===== src/rtl/enemy_ai.sv =====
// rtl/enemy_ai.sv - Enemy tank AI: spawn delay, random move segments, stuck turns, timed fire.
// Optional macro ENEMY_AI_CHASE_EN steers segment-expiry picks toward the player.
`timescale 1ns/1ps
module enemy_ai #(
  parameter logic [15:0] SEED         = 16'hACE1,
  parameter logic [3:0]  DIR_INIT     = 4'b0010,
  parameter int          SPAWN_DELAY  = 60,
  parameter int          MOVE_MIN     = 16,
  parameter int          STUCK_FRAMES = 4,
  parameter int          FIRE_PERIOD  = 90
) (
  input  logic       frame_clk,
  input  logic       Reset,
  input  logic       enable,
  input  logic [9:0] TankX,
  input  logic [9:0] TankY,
  input  logic       bullet_active,
  input  logic [9:0] PlayerX,
  input  logic [9:0] PlayerY,
  output logic       move_up,
  output logic       move_down,
  output logic       move_left,
  output logic       move_right,
  output logic       fire,
  output logic [3:0] ai_dir,
  output logic [1:0] ai_state
);
  localparam logic [15:0] SEED_EFF = (SEED == 16'h0) ? 16'hACE1 : SEED;
  localparam int SPAWN_W = $clog2(SPAWN_DELAY + 32);
  localparam int SEG_W   = $clog2(MOVE_MIN + 32);
  localparam int STUCK_W = $clog2(STUCK_FRAMES + 32);
  localparam int FIRE_W  = $clog2(FIRE_PERIOD + 32);

  localparam logic [3:0] DIR_UP    = 4'b0001;
  localparam logic [3:0] DIR_DOWN  = 4'b0010;
  localparam logic [3:0] DIR_LEFT  = 4'b0100;
  localparam logic [3:0] DIR_RIGHT = 4'b1000;

  typedef enum logic [1:0] {
    SPAWN_WAIT = 2'd0,
    MOVE       = 2'd1,
    TURN       = 2'd2,
    HOLD       = 2'd3
  } state_t;

  state_t               state_q, state_d;
  logic [3:0]           dir_q, dir_d;
  logic [15:0]          lfsr_q, lfsr_d;
  logic [SPAWN_W-1:0]   spawn_cnt_q, spawn_cnt_d;
  logic [SEG_W-1:0]     seg_cnt_q, seg_cnt_d;
  logic [STUCK_W-1:0]   stuck_cnt_q, stuck_cnt_d;
  logic [FIRE_W-1:0]    fire_cnt_q, fire_cnt_d;
  logic [9:0]           prev_x_q, prev_x_d, prev_y_q, prev_y_d;
  logic [3:0]           move_q, move_d;
  logic                 fire_q, fire_d;

  logic [3:0]           rand_dir, turn_dir, expiry_dir;
  logic [SEG_W-1:0]     seg_load;
  logic                 static_pos;

  function automatic logic [3:0] rotate_cw(input logic [3:0] d);
    case (d)
      DIR_UP:    rotate_cw = DIR_RIGHT;
      DIR_RIGHT: rotate_cw = DIR_DOWN;
      DIR_DOWN:  rotate_cw = DIR_LEFT;
      default:   rotate_cw = DIR_UP;
    endcase
  endfunction

  assign rand_dir   = 4'b0001 << lfsr_q[1:0];
  assign turn_dir   = (rand_dir == dir_q) ? rotate_cw(dir_q) : rand_dir;
  assign seg_load   = SEG_W'(MOVE_MIN) + SEG_W'(lfsr_q[4:0]);
  assign static_pos = (TankX == prev_x_q) && (TankY == prev_y_q);

`ifdef ENEMY_AI_CHASE_EN
  logic [9:0] dist_x, dist_y;
  always_comb begin
    dist_x     = (PlayerX >= TankX) ? (PlayerX - TankX) : (TankX - PlayerX);
    dist_y     = (PlayerY >= TankY) ? (PlayerY - TankY) : (TankY - PlayerY);
    expiry_dir = rand_dir;
    // Vertical wins ties; a zero distance on the chosen axis keeps the random pick.
    if (lfsr_q[2]) begin
      if (dist_x > dist_y)
        expiry_dir = (PlayerX > TankX) ? DIR_RIGHT : DIR_LEFT;
      else if (dist_y != 10'd0)
        expiry_dir = (PlayerY > TankY) ? DIR_DOWN : DIR_UP;
    end
  end
`else
  logic unused_player;
  assign unused_player = ^{PlayerX, PlayerY};
  assign expiry_dir    = rand_dir;
`endif

  always_ff @(posedge frame_clk or posedge Reset) begin
    if (Reset) begin
      state_q     <= SPAWN_WAIT;
      dir_q       <= DIR_INIT;
      lfsr_q      <= SEED_EFF;
      spawn_cnt_q <= '0;
      seg_cnt_q   <= '0;
      stuck_cnt_q <= '0;
      fire_cnt_q  <= '0;
      prev_x_q    <= '0;
      prev_y_q    <= '0;
      move_q      <= '0;
      fire_q      <= 1'b0;
    end else begin
      state_q     <= state_d;
      dir_q       <= dir_d;
      lfsr_q      <= lfsr_d;
      spawn_cnt_q <= spawn_cnt_d;
      seg_cnt_q   <= seg_cnt_d;
      stuck_cnt_q <= stuck_cnt_d;
      fire_cnt_q  <= fire_cnt_d;
      prev_x_q    <= prev_x_d;
      prev_y_q    <= prev_y_d;
      move_q      <= move_d;
      fire_q      <= fire_d;
    end
  end

  always_comb begin
    state_d     = state_q;
    dir_d       = dir_q;
    lfsr_d      = lfsr_q;
    spawn_cnt_d = spawn_cnt_q;
    seg_cnt_d   = seg_cnt_q;
    stuck_cnt_d = stuck_cnt_q;
    fire_cnt_d  = fire_cnt_q;
    prev_x_d    = prev_x_q;
    prev_y_d    = prev_y_q;
    if (enable) begin
      lfsr_d   = lfsr_q[0] ? ({1'b0, lfsr_q[15:1]} ^ 16'hB400) : {1'b0, lfsr_q[15:1]};
      prev_x_d = TankX;
      prev_y_d = TankY;
      // A blocked shot parks the fire counter at zero until the bullet lands.
      if (state_q != SPAWN_WAIT) begin
        if (fire_cnt_q == '0) begin
          if (!bullet_active) fire_cnt_d = FIRE_W'(FIRE_PERIOD);
        end else begin
          fire_cnt_d = fire_cnt_q - FIRE_W'(1);
        end
      end
      case (state_q)
        SPAWN_WAIT: begin
          if (spawn_cnt_q == SPAWN_W'(SPAWN_DELAY - 1)) begin
            state_d    = MOVE;
            seg_cnt_d  = seg_load;
            fire_cnt_d = FIRE_W'(FIRE_PERIOD);
          end else begin
            spawn_cnt_d = spawn_cnt_q + SPAWN_W'(1);
          end
        end
        MOVE: begin
          stuck_cnt_d = static_pos ? (stuck_cnt_q + STUCK_W'(1)) : '0;
          if (static_pos && (stuck_cnt_q == STUCK_W'(STUCK_FRAMES - 1))) begin
            state_d     = TURN;
            stuck_cnt_d = '0;
          end else if (seg_cnt_q == '0) begin
            state_d     = HOLD;
            dir_d       = expiry_dir;
            stuck_cnt_d = '0;
          end else begin
            seg_cnt_d = seg_cnt_q - SEG_W'(1);
          end
        end
        TURN: begin
          state_d   = MOVE;
          dir_d     = turn_dir;
          seg_cnt_d = seg_load;
        end
        HOLD: begin
          state_d   = MOVE;
          seg_cnt_d = seg_load;
        end
        default: state_d = SPAWN_WAIT;
      endcase
    end
  end

  always_comb begin
    move_d = 4'b0000;
    fire_d = 1'b0;
    if (enable) begin
      if (state_d == MOVE) move_d = dir_d;
      fire_d = (state_q != SPAWN_WAIT) && (fire_cnt_q == '0) && !bullet_active;
    end
  end

  assign move_up    = move_q[0];
  assign move_down  = move_q[1];
  assign move_left  = move_q[2];
  assign move_right = move_q[3];
  assign fire       = fire_q;
  assign ai_dir     = dir_q;
  assign ai_state   = state_q;

endmodule


===== config.mk =====
export PLATFORM = asap7
export DESIGN_NAME = enemy_ai
export DESIGN_NICKNAME = d
export VERILOG_FILES = /design/src/rtl/enemy_ai.sv
export SDC_FILE = /design/constraint.sdc
export NUM_CORES = 1
export LEC_CHECK = 0
export BUFFER_PORTS_ARGS = -buffer_cell BUFx2_ASAP7_75t_R
export CAP_MARGIN = 20
export CELL_PAD_IN_SITES_DETAIL_PLACEMENT = 1
export CELL_PAD_IN_SITES_GLOBAL_PLACEMENT = 1
export CORE_ASPECT_RATIO = 1.5
export CORE_UTILIZATION = 30
export CORNER = TC
export CTS_CLUSTER_SIZE = 25
export DETAILED_ROUTE_END_ITERATION = 16
export GPL_TIMING_DRIVEN = 0
export PLACE_DENSITY = 0.69
export SYNTH_ARGS = -nofsm -noshare
export SYNTH_HDL_FRONTEND = slang
export SYNTH_SLANG_ARGS = --single-unit

===== constraint.sdc =====
# times in ps, capacitances in fF
create_clock -name frame_clk -period 500 [get_ports frame_clk]
set_input_delay 25 -clock frame_clk [delete_from_list [all_inputs] [get_ports frame_clk]]
set_output_delay 25 -clock frame_clk [all_outputs]
set_load 1 [all_outputs]

==> results.cfg <==
[status]
status = finished, violations left
violations = hold timing

[clock_network]
cts-root-buf = BUFx4
cts.sinks = 73
numCtsBuffers = 9
cts_max_level = 3
clockBufferDepth = 2
ctsResizeCount = 0
insertion_delay_ps = 65
cts_tree = done
clk_pin_slew_ps = 28

[power_and_ir_drop]
p_int_uw = 345
p_leak_uw = 0.0512
switching_share_pct = 36.7
switchingPower_uw = 199
powerDensity_nw_per_um2 = 7420
clkPwrFrac_pct = 20.9
seqPwrFrac_pct = 44.5
ir_worst_vdd_mv = 1.62
pwr-share-comb_pct = 34.6

[sta]
setup_tns_ps = 0
period_minus_slack_ps = 349
slew_headroom_pct = 58.7
skew_ps = 5.77
post-route-period-util_pct = 69.8
whs_ps = -0.227
hold_viol_final = 1
slew_violations = 0
fmax_mhz = 2860
tightest_slew_ps = 132
setup_viol = 0
rsz0062_at_grt = no

[worst_setup_path]
cp.required_ps = 544
worstPathArrival_ps = 393
crit_type = reg -> reg
cp_max_fo = 10
cp-start-kind = flop
end_kind = flop

[global_route]
grt_pass1_wl_um = 2000
grt_util_all_layers_pct = 5.95
grt-ovfl-total = 0
grt_start_max_net_pins = 30
grt_pass1_vias = 4182

[routing]
routed_via_density = 5.99
wl_m3_um = 682
firstDrtPassIters = 4
drtIter0Drc = 60
drc = 0
ant_nets = 0
m2Wirelength_um = 411
dr_wl_m4_um = 66
totalWireLength_um = 1190
vias = 4078
wl_per_cell_um = 1.75

[yosys]
ys.flop_type = DFFASRHQNx1
ys_ff_latch = 73
netlist_top_cells_area = DFFASRHQNx1, OA21x2, NAND2x1
syn_avg_cell_area_um2 = 0.150
ys_seq_area_share_pct = 46.9
async_reset_ff_share_pct = 100
netlist_area_um2 = 59.0
yosysTopAreaCellShare_pct = 46.9
yosys_warnings = 1
yosysTopAreaCell = DFFASRHQNx1
synth_cell_types = 32
syn_inst = 392

[job]
max_cap_viol_count = 0

[placed_design]
dp.cells = 625
placed_area_um2 = 68.8
place_congestion = 0.547
hpwl_um = 896
io_buffers = 33

[floorplanning]
initial_utilization_pct = 30.4
die_w_um = 13.4
io_pins = 55
fp.coreArea_um2 = 194
dieArea_um2 = 258
die_y_um = 19.2
rows = 63

[layout]
area_growth_syn_to_layout_pct = 24.4
final_cells = 681
fin_nets = 594
drive_gt1_share_pct = 34.2
final_cell_area_um2 = 73.4
n_antenna_cell = 0

[min_path]
holdCritPathClass = in -> async
metal layers:
layer | global-route usage, % | vias up | share of wire, %
M2 | 11.5 | 2340 | 35
M7 | 0 | - | 0
M1 | - | 1551 | -
M4 | 1.79 | 32 | 5.5
M5 | 1.63 | 0 | 2.5
M6 | 0 | 0 | 0
M3 | 13.8 | 155 | 57
sequential cells by signal (all words and copies together), names as in the netlist:
name	cells
ai_dir	4
ai_state	2
fire	1
fire_cnt_q	7
lfsr_q	16
move_q	4
prev_x_q	10
prev_y_q	10
seg_cnt_q	6
spawn_cnt_q	7
stuck_cnt_q	6
final cells by class:
class | count | area [um^2]
fillers | 1159 | 120
repair buffers | 75 | 5.90
tie cells | 73 | 3.19
flip-flops and latches | 73 | 27.7
clock buffers | 11 | 1.20
multi-input cells | 265 | 28.3
inverters | 37 | 1.65
well taps | 126 | 3.67
plain buffers | 16 | 1.31
clock inverters | 5 | 0.467
stage by stage:
stage | setup WS [ps] | utilization, % | hold WS (ps) | total power (uW)
after floorplan | 175 | - | 31.0 | 399
after global placement | 79.4 | 35.2 | 53.2 | 425
after detailed placement | 150 | 35.5 | 53.0 | 430
after CTS | 149 | 37.6 | 0.0707 | 547
after global routing | 135 | 37.9 | 0.0336 | 566
final | 151 | 37.9 | -0.227 | 544
power groups by stage:
stage	Clock, uW	Sequential, uW	Combinational (uW)
2_1_floorplan	0	242	158
3_3_place_gp	0	246	179
3_5_place_dp	0	247	183
4_1_cts	116	242	188
5_1_grt	121	246	199
6_report	114	242	188
final timing paths:
kind                       slack (ps)            from  cells after the start      endpoint
setup / recovery                  151  spawn_cnt_q[3]                      8  seg_cnt_q[3]
max in group asynchronous         368           Reset                      5    lfsr_q[11]
setup reg to reg                  151  spawn_cnt_q[3]                      8  seg_cnt_q[3]
hold reg to reg                    55       lfsr_q[7]                      1     lfsr_q[7]
min in group frame_clk              3        TankX[9]                      3   prev_x_q[9]
hold / removal                   -0.2           Reset                      3   prev_x_q[1]
logic make-up after synthesis:
logic type | share of synthesized area, %
and+or+nand+nor | 20.6
AOI/OAI and AO/OA | 18.7
DFF | 46.9
buffers and inverters | 5.00
xor gates and xnor gates | 8.65
other | 0.0742
synth_stat cells (8+ instances only):
library cell,n
BUFx2,14
AND4x1,18
NAND2x1,42
OR3x1,8
INVx1,36
XOR2x1,20
XOR2x2,8
AO21x1,25
AND2x2,18
DFFASRHQNx1,73
NOR2x1,10
AOI21x1,10
AND3x1,22
OA21x2,44
OAI21x1,8
timing repair:
action / 4_1_cts / 5_1_grt
hold buffers: 34 / 6
setup buffers: 0 / 0
endpoints found under the setup margin: 0 / 0
hold endpoints to repair: 47 / 6
worst max-delay path: stages, from the launching register on:
cell	delay, ps
DFFASRHQNx1	75
OR3x1	38
OR4x1	46
AO21x1	27
BUFx6f	23
AOI211x1	48
BUFx6f	38
OAI21x1	15
AOI22x1	17
layout by cell type (no fill, tap or decap):
cell type    netlist  final
AND4x1            18     18
AO221x1            3      3
INVx5              0      2
BUFx2             14     88
OR2x2              5      5
AO22x1             2      2
INVx4              0      3
AND2x2            18     18
NOR2x1            10     10
AOI211x1           1      1
OA21x2            44     44
AOI21x1           10     10
OAI21x1            8      8
AOI22x1            2      2
TIEHIx1            1     73
BUFx6f             2      2
BUFx16f            0      1
BUFx12f            0      1
NAND2x1           42     42
AO21x1            25     25
BUFx10             0      1
OAI22x1            1      1
OR3x1              8      8
OR4x1              3      3
XOR2x2             8      8
OA22x2             1      1
DFFASRHQNx1       73     73
XOR2x1            20     20
INVx2              1      2
XNOR2x2            2      2
AND5x1             3      3
AO32x1             3      3
OA211x2            2      2
BUFx4              0      9
OA31x2             1      1
NAND3x1            3      3
AND3x1            22     22
INVx1             36     35
Power figures use the tool's default switching activity.
